`config.mk`:
```
export PLATFORM = ihp-sg13g2
export DESIGN_NAME = candidategen_sequencer
export DESIGN_NICKNAME = d
export VERILOG_FILES = /design/src/rtl/candidategen_sequencer.sv
export SDC_FILE = /design/constraint.sdc
export NUM_CORES = 1
export LEC_CHECK = 0
export BUFFER_PORTS_ARGS = -buffer_cell sg13g2_buf_2
export CORE_ASPECT_RATIO = 2
export CORE_MARGIN = 20
export CORE_UTILIZATION = 55
export DETAILED_ROUTE_END_ITERATION = 16
export PLACE_DENSITY = 0.86
export SLEW_MARGIN = 20
export SYNTH_ARGS = -nofsm -noshare
export SYNTH_HDL_FRONTEND = slang
export SYNTH_SLANG_ARGS = --single-unit
```
`constraint.sdc`:
```
create_clock -name clk -period 1.66 [get_ports clk]
set_input_delay 0.332 -clock clk [delete_from_list [all_inputs] [get_ports clk]]
set_output_delay 0.332 -clock clk [all_outputs]
set_load 0.02 [all_outputs]
```
`src/rtl/candidategen_sequencer.sv`:
```
// Sequences candidategen_setA through a full neighbourhood sweep, one burst per (J_index, A_value)
// that differs from the latched symbol. Optional WAIT watchdog enabled by macro CGSEQ_TIMEOUT_EN.
module candidategen_sequencer #(
    parameter int J       = 14,
    parameter int A       = 2,
    parameter int TIMEOUT = 4096,
    localparam int AWIDTH  = $clog2(A) + 1,
    localparam int J_WIDTH = $clog2(J) + 1
) (
    input  logic                  clk,
    input  logic                  rst,
    input  logic [J*AWIDTH-1:0]   x_initial,
    input  logic                  x_initial_tvalid,
    input  logic                  sweep_start,
    input  logic                  sweep_abort,
    input  logic                  gen_tlast,
    output logic                  start_gen,
    output logic [J_WIDTH-1:0]    J_index,
    output logic [AWIDTH-1:0]     A_value,
    output logic                  busy,
    output logic                  sweep_done,
    output logic [15:0]           burst_cnt,
    output logic                  timeout_err
);

    typedef enum logic [2:0] {
        IDLE  = 3'd0,
        SKIP  = 3'd1,
        ISSUE = 3'd2,
        WAIT  = 3'd3,
        GAP   = 3'd4,
        ADV   = 3'd5
    } state_t;

    localparam logic [AWIDTH-1:0]  A_MAX  = AWIDTH'(A - 1);
    localparam logic [J_WIDTH-1:0] J_LAST = J_WIDTH'(J - 1);

    state_t                state_q, state_d;
    logic [J*AWIDTH-1:0]   x_initial_q, x_initial_d;
    logic                  loaded_q, loaded_d;
    logic [J_WIDTH-1:0]    j_index_q, j_index_d;
    logic [AWIDTH-1:0]     a_value_q, a_value_d;
    logic [15:0]           burst_cnt_q, burst_cnt_d;
    logic [J-1:0]          sym_match;
    logic                  cur_match;
    logic                  last_pos;

    // Full-width compare: a latched symbol >= A can never match, so all values get issued there.
    genvar gi;
    generate
        for (gi = 0; gi < J; gi++) begin : g_sym
            assign sym_match[gi] = (j_index_q == J_WIDTH'(gi)) &&
                                   (x_initial_q[gi*AWIDTH +: AWIDTH] == a_value_q);
        end
    endgenerate

    assign cur_match = |sym_match;
    assign last_pos  = (j_index_q == J_LAST) && (a_value_q == A_MAX);

`ifdef CGSEQ_TIMEOUT_EN
    localparam int TW = $clog2(TIMEOUT + 1);
    logic [TW-1:0] wait_cnt_q, wait_cnt_d;
    logic          timeout_err_q, timeout_err_d;
    assign timeout_err = timeout_err_q;
`else
    logic [31:0] timeout_unused;
    assign timeout_unused = 32'(TIMEOUT);
    assign timeout_err    = 1'b0;
`endif

    always_comb begin
        state_d     = state_q;
        x_initial_d = x_initial_q;
        loaded_d    = loaded_q;
        j_index_d   = j_index_q;
        a_value_d   = a_value_q;
        burst_cnt_d = burst_cnt_q;
        start_gen   = 1'b0;
        sweep_done  = 1'b0;
`ifdef CGSEQ_TIMEOUT_EN
        wait_cnt_d    = wait_cnt_q;
        timeout_err_d = timeout_err_q;
`endif
        case (state_q)
            IDLE: begin
                // A load in the same cycle as a start wins; the start is dropped.
                if (x_initial_tvalid) begin
                    x_initial_d = x_initial;
                    loaded_d    = 1'b1;
                end else if (sweep_start && loaded_q) begin
                    j_index_d   = '0;
                    a_value_d   = '0;
                    burst_cnt_d = '0;
`ifdef CGSEQ_TIMEOUT_EN
                    timeout_err_d = 1'b0;
`endif
                    state_d     = SKIP;
                end
            end
            SKIP: begin
                state_d = cur_match ? ADV : ISSUE;
            end
            ISSUE: begin
                start_gen = 1'b1;
                if (burst_cnt_q != 16'hFFFF) begin
                    burst_cnt_d = burst_cnt_q + 16'd1;
                end
`ifdef CGSEQ_TIMEOUT_EN
                wait_cnt_d = '0;
`endif
                state_d = WAIT;
            end
            WAIT: begin
                if (gen_tlast) begin
                    state_d = GAP;
                end
`ifdef CGSEQ_TIMEOUT_EN
                else if (wait_cnt_q == TW'(TIMEOUT - 1)) begin
                    timeout_err_d = 1'b1;
                    state_d       = IDLE;
                end else begin
                    wait_cnt_d = wait_cnt_q + 1'b1;
                end
`endif
            end
            GAP: begin
                state_d = ADV;
            end
            ADV: begin
                if (last_pos) begin
                    sweep_done = 1'b1;
                    state_d    = IDLE;
                end else begin
                    if (a_value_q < A_MAX) begin
                        a_value_d = a_value_q + 1'b1;
                    end else begin
                        a_value_d = '0;
                        j_index_d = j_index_q + 1'b1;
                    end
                    state_d = SKIP;
                end
            end
            default: begin
                state_d = IDLE;
            end
        endcase

        // Abort overrides everything except a start pulse already being emitted this cycle.
        if (sweep_abort && (state_q != IDLE)) begin
            state_d    = IDLE;
            sweep_done = 1'b0;
            j_index_d  = j_index_q;
            a_value_d  = a_value_q;
`ifdef CGSEQ_TIMEOUT_EN
            timeout_err_d = timeout_err_q;
`endif
        end
    end

    always_ff @(posedge clk) begin
        if (rst) begin
            state_q     <= IDLE;
            x_initial_q <= '0;
            loaded_q    <= 1'b0;
            j_index_q   <= '0;
            a_value_q   <= '0;
            burst_cnt_q <= '0;
`ifdef CGSEQ_TIMEOUT_EN
            wait_cnt_q    <= '0;
            timeout_err_q <= 1'b0;
`endif
        end else begin
            state_q     <= state_d;
            x_initial_q <= x_initial_d;
            loaded_q    <= loaded_d;
            j_index_q   <= j_index_d;
            a_value_q   <= a_value_d;
            burst_cnt_q <= burst_cnt_d;
`ifdef CGSEQ_TIMEOUT_EN
            wait_cnt_q    <= wait_cnt_d;
            timeout_err_q <= timeout_err_d;
`endif
        end
    end

    assign J_index   = j_index_q;
    assign A_value   = a_value_q;
    assign busy      = (state_q != IDLE);
    assign burst_cnt = burst_cnt_q;

endmodule

```
=== After elaboration in Yosys (flattened, before gate mapping) ===
Cells that the tools add are included.

* Memory bits (writable): 0
* Bits in latches: 0
* Bits of input ports: 34
* Memories kept: 0
* Logic and storage cells: 104
* Memory bits (read-only): 0
* Register bits after elaboration: 55
* Output and inout bits: 27

* $mul: 0
* Eq/ne operators: 40
* Multiplexer cells: 24
* Bitwise gates (word level): 1
* Reductions and logical operators: 29
* Div/mod/pow operators: 0
* Shifts and indexed selects: 0
* Magnitude comparators: 1
* Add/sub/neg operators: 3

{| class="wikitable"
|+ Operators by type and width
! operator !! count
|-
| $mux 16 || 3
|-
| $pmux 16 s2 || 1
|-
| $eq 5x4->1 const B || 6
|-
| $eq 2x2->1 || 14
|-
| $eq 5x3->1 const B || 4
|-
| $mux 5 || 4
|-
| $pmux 3 s6 || 1
|-
| $logic_and 1x1->1 || 17
|-
| $add 16x1->16 const B || 1
|-
| $ne 16x16->1 const B || 1
|-
| $reduce_or 14->1 || 1
|-
| $mux 3 || 4
|-
| $ne 2x2->1 const B || 6
|-
| $eq 5x2->1 const B || 2
|-
| $pmux 5 s2 || 1
|-
| $mux 2 || 4
|-
| $eq 3x2->1 const B || 2
|-
| $eq 3x3->1 const B || 2
|-
| $reduce_and 6->1 || 1
|-
| $add 5x1->5 const B || 1
|-
| $eq 5x1->1 const B || 1
|-
| $logic_not 5->1 || 1
|-
| $mux 1 || 5
|-
| $reduce_and 5->1 || 1
|-
| other kinds (13) || 14
|}

=== Depth between registers and ports, before layout ===
* Depth in word-level cells: 5
* Gate-level depth with buffers: 8
* Gate-level depth less buffers: 7

=== Least setup slack after synthesis ===
No wires, ideal clock.

* Path type: register to register
* Start: reg burst_cnt_q[0] (netlist: burst_cnt[0])
* End: reg burst_cnt_q[14] (netlist: burst_cnt[14])
* Arrival time: 1.209 ns
* Clock period less this slack: 1.335 ns
* Path buffers: 1
* Setup time: 0.126 ns
* Setup slack: 0.325 ns
* Cell stages (with the launch flop): 8
* Data required time: 1.534 ns
* Path through: dfrbpq_1 > nand3_1 > nor4_2 > a21oi_2 > nor2_2 > buf_8 > o21ai_1 > a21oi_1

* Cells in the longest elaborated chain, start to end: 3
* Elaborated cells between the ends (all ways): 6
* Classes of those cells: add/sub (1); eq/ne (2); mux (2); reduce/logical (1)

{| class="wikitable"
|+ RTL lines
! item !! line !! RTL
|-
| start: declaration || 43 || <nowiki>logic [15:0] burst_cnt_q, burst_cnt_d;</nowiki>
|-
| start signal: assignment || 178 || <nowiki>burst_cnt_q <= burst_cnt_d;</nowiki>
|-
| $add 16x1->16 / $ne 16x16->1 (equally long branches) || 106, 105 ||
|-
| $mux 16 / $ne 2x2->1 (equally long branches) || -- ||
|-
| $pmux 16 s2 / $reduce_and 4->1 (equally long branches) || -- ||
|}

Several ways; a longest one is shown, not always the timed one. The select of a mux whose other input is x is not followed.
A chain may end at the register's enable or synchronous reset.

=== Worst setup path after layout ===
* Start: reg a_value_q[0] (netlist: A_value[0])
* End: out sweep_done

* Cells in the longest elaborated chain, start to end: 5

{| class="wikitable"
|+ RTL lines
! item !! line !! RTL
|-
| start: declaration || 42 || <nowiki>logic [AWIDTH-1:0] a_value_q, a_value_d;</nowiki>
|-
| start signal: assignment || 177 || <nowiki>a_value_q <= a_value_d;</nowiki>
|-
| $eq 2x1->1 || 58 || <nowiki>assign last_pos = (j_index_q == J_LAST) && (a_value_q == A_MAX);</nowiki>
|-
| $logic_and 1x1->1 || 58 ||
|-
| $mux 1 || 130 || <nowiki>if (last_pos) begin</nowiki>
|-
| $mux 1 || 84 || <nowiki>case (state_q)</nowiki>
|-
| $mux 1 || 149 || <nowiki>if (sweep_abort && (state_q != IDLE)) begin</nowiki>
|-
| end: declaration || 21 || <nowiki>output logic sweep_done,</nowiki>
|}

No other way between the ends.

==> run summary <==
RUN STATUS
----------------------------------------------------------------------------------------------------
Outcome                                                                                 complete, no violations

FLOORPLANNING
----------------------------------------------------------------------------------------------------
Core area                                                                                0.00947 mm2
Initial cell density of the core                                                               0.569
Total number of placement rows                                                                    36
Overall die area                                                                          0.0198 mm2
Total I/O pin count                                                                               61
Chip width                                                                                    110 um
Number of tapcells                                                                                 0
Vert. Die Dim                                                                                 180 um

CTS
----------------------------------------------------------------------------------------------------
Deepest clock path buffer count                                                                    2
CTS Buf Count                                                                                      9
TritonCTS clock tree                                                                           built
Buffers inserted during post-CTS setup optimization                                                0
Clock latency on the worst-skew pair                                                         0.23 ns
Hold-fix buffers at CTS                                                                            0
Clock-pin slew reported for the worst setup and hold paths after clock tree synthesis        0.05 ns
CTS Sinks                                                                                         54
Buffer cell driving the clock tree root                                                        buf_4
Number of H-tree branching levels                                                                  3
Number of resized instances in the post-cts repair step                                            0

DETAILED ROUTING
----------------------------------------------------------------------------------------------------
Vias per std cell                                                                               5.79
Detailed-route wire length per cell                                                          22.3 um
Uppermost metal layer occupied by signal nets                                                 Metal5
Number of design-rule violations left by the first detailed-router iteration                     152
Via Count                                                                                       2849
Length of routed Metal3 wiring                                                               3630 um
# DRC                                                                                              0
Initial DRT Pass Iterations                                                                        4
Sum of routed wire length over all layers                                                   11000 um
Metal4 WL                                                                                     757 um
DRT antenna net count                                                                              0
Length of routed wiring on Metal2                                                            6530 um

POWER
----------------------------------------------------------------------------------------------------
Maximum VDD drop                                                                             5.56 mV
Fraction of power consumed by sequential logic                                                 0.713
Combinational cell fraction of total power                                                     0.112
P_sw                                                                                        0.478 mW
Switching share of power                                                                       0.181
Static leakage                                                                                208 nW
Clock network fraction of design power                                                         0.175
Total power divided by cell area                                                          406 mW/mm2
Internal power consumption                                                                   2.16 mW

GLOBAL ROUTING
----------------------------------------------------------------------------------------------------
Overall overflow remaining after global route                                                      0
Number of antenna violations at the first check in global routing                                  0
Global-route usage over all layers                                                            0.0796
Largest net degree at the start of global routing                                                  9
Wire length of the first global-routing pass                                                17300 um
Via count of the first global-routing pass                                                      2761

LOGIC SYNTHESIS
----------------------------------------------------------------------------------------------------
Synthesized cell area                                                                    0.00539 mm2
Seq/Total Area, Yosys                                                                          0.491
Synth warn                                                                                         1
Mean instance size in the synthesized netlist                                               15.1 um2
Number of instances in the synthesized netlist                                                   357
Cell type with the highest aggregate area in the netlist                                    dfrbpq_1
Leading cell types by total area after synthesis                                        dfrbpq_1 (49%), a21oi_1 (9.6%), nand2_1 (8.9%)
Area share of the largest cell type after synthesis                                            0.491
Synthesized flop and latch total                                                                  54
Netlist cell types                                                                                32

CRITICAL PATH
----------------------------------------------------------------------------------------------------
Reg2Reg Depth                                                                                      7
CP startpoint                                                                           A_value[0]$_SDFFE_PP0P_
Cell-by-cell listing of the critical path                                               buf_1 -> buf_1 -> inv_1 -> or3_1 -> nor2_1 -> buf_2
Largest fanout on the critical path                                                                6
Worst path arrival time                                                                      1.20 ns
Crit Reg-Reg Endpoint                                                                   burst_cnt[1]$_SDFFE_PP0P_
Most repeated library cell on the critical path                                                buf_1
FF-to-FF setup slack                                                                         0.18 ns
CP max stage cell                                                                           dfrbpq_1
Stage delay of the slowest cell on the critical path                                         0.23 ns
Reg-to-reg startpoint                                                                   burst_cnt[0]$_SDFFE_PP0P_
Category of the most critical setup path                                                flip-flop to output pin
Worst path required time                                                                     1.33 ns
Worst setup SP type                                                                        flip-flop
CP Capture Type                                                                           output pin

WORST HOLD PATH
----------------------------------------------------------------------------------------------------
Start point of the worst hold path                                                      x_initial[2]
Cell depth of the worst hold path                                                                  3
Endpoint of the worst hold path                                                         x_initial_q[2]$_SDFFE_PP0P_
Hold WC Path Type                                                                       primary input to flip-flop

TIMING
----------------------------------------------------------------------------------------------------
Worst clock skew                                                                          0.00531 ns
Hold slack                                                                                  0.270 ns
Final Setup Violations                                                                             0
Setup repair after global routing missed its margin                                               no
Remaining max-slew budget at the tightest pin                                                  0.855
Fmax achieved                                                                                654 MHz
Hold Violations, Final                                                                             0
Final total negative setup slack                                                                0 ns
Share of the cycle needed by the critical path after routing                                   0.921
Actual slew at the worst max-slew pin                                                       0.363 ns
Max-fanout violation count                                                                         0
Fin crit period                                                                              1.53 ns
Max-slew violation count                                                                           0

PLACED DESIGN
----------------------------------------------------------------------------------------------------
Port Buf Inserts                                                                                  58
Half-perimeter wire length after detailed placement                                          9060 um
Post-DP Area                                                                             0.00636 mm2
Routability congestion estimate                                                                0.523

CELLS AND AREA
----------------------------------------------------------------------------------------------------
Final Net Count                                                                                  526
Share of post-route cells with drive strength above 1                                          0.152
Most common library cell in the layout ignoring fill and taps                                nand2_1
P&R area growth vs syn                                                                         20.9%
Ant diodes                                                                                         0
Top library cells by usage in the layout, fill and taps aside                           nand2_1 (66), buf_2 (60), a21oi_1 (57), dfrbpq_1 (54), tiehi (54)
Layout Cell Area excl Fill                                                               0.00651 mm2

FLOW RUN
----------------------------------------------------------------------------------------------------
Max-cap violations                                                                                 0

==> registers in the layout, summed over array words and instances (netlist names) <==
signal and cells:
x_initial_q 28, burst_cnt 16, J_index 5, state_q 3, A_value 1, loaded_q 1
==> cells by family (layout without fill, tap and decap cells) <==
kind of cell	after synthesis	count (layout)	synth area share
other	2	56	0.00270
buffers and inverters	37	118	0.0492
multiplexers	1	1	0.00708
XOR/XNOR	14	14	0.0377
AO/OA/AOI/OAI	89	89	0.155
AND/OR/NAND/NOR	160	160	0.257
flip-flops	54	54	0.491
==> Yosys cell counts (all sizes together) <==
| library cell | n |
|---|---|
| a21o | 2 |
| a21oi | 58 |
| a221oi | 1 |
| a22oi | 5 |
| and2 | 6 |
| and4 | 1 |
| buf | 22 |
| dfrbpq | 54 |
| inv | 15 |
| mux4 | 1 |
| nand2 | 66 |
| nand2b | 7 |
| nand3 | 6 |
| nand3b | 8 |
| nand4 | 7 |
| nor2 | 27 |
| nor2b | 3 |
| nor3 | 19 |
| nor4 | 6 |
| o21ai | 23 |
| or2 | 2 |
| or3 | 2 |
| tiehi | 1 |
| tielo | 1 |
| xnor2 | 3 |
| xor2 | 11 |
==> layout make-up <==
class,count,area (um2)
fillers,496,2960
multi-input cells,264,2460
clock buffers,9,131
repair buffers,92,777
tie cells,56,406
flip-flops and latches,54,2650
inverters,15,81.6
clock inverters,2,10.9
==> layer usage <==
metal   track usage  up-vias
Metal1            -     1478
Metal2        0.251     1247
Metal3       0.0912      120
Metal4      0.00101        4
Metal5            0        -
==> power groups by stage <==
stage,clock network (mW),logic [mW],registers (mW)
after floorplan,0,0.200,1.90
after global placement,0,0.278,1.91
after detailed placement,0,0.291,1.91
final,0.463,0.295,1.88
after CTS,0.480,0.292,1.88
after global routing,0.517,0.331,1.89
==> metrics by stage <==
stage	setup WS, ns	utilization	instances	total power [mW]
after floorplan	0.325	-	411	2.10
after global placement	0.232	0.672	480	2.18
after detailed placement	0.209	0.672	480	2.20
after CTS	0.0544	0.687	491	2.65
after global routing	0.0222	0.688	492	2.74
final	0.131	0.688	492	2.64
==> worst max path at each step <==
stage                                  to
2_1_floorplan  burst_cnt[14]$_SDFFE_PP0P_
3_3_place_gp    burst_cnt[3]$_SDFFE_PP0P_
3_5_place_dp    burst_cnt[1]$_SDFFE_PP0P_
4_1_cts                        sweep_done
5_1_grt                        sweep_done
6_report                       sweep_done
==> critical path, delay by kind of cell (launching register included) <==
family        cells  cell delay, ns
flops             1            0.23
buf+inv           4            0.50
simple gates      2            0.24
Power figures use the tool's default switching activity.
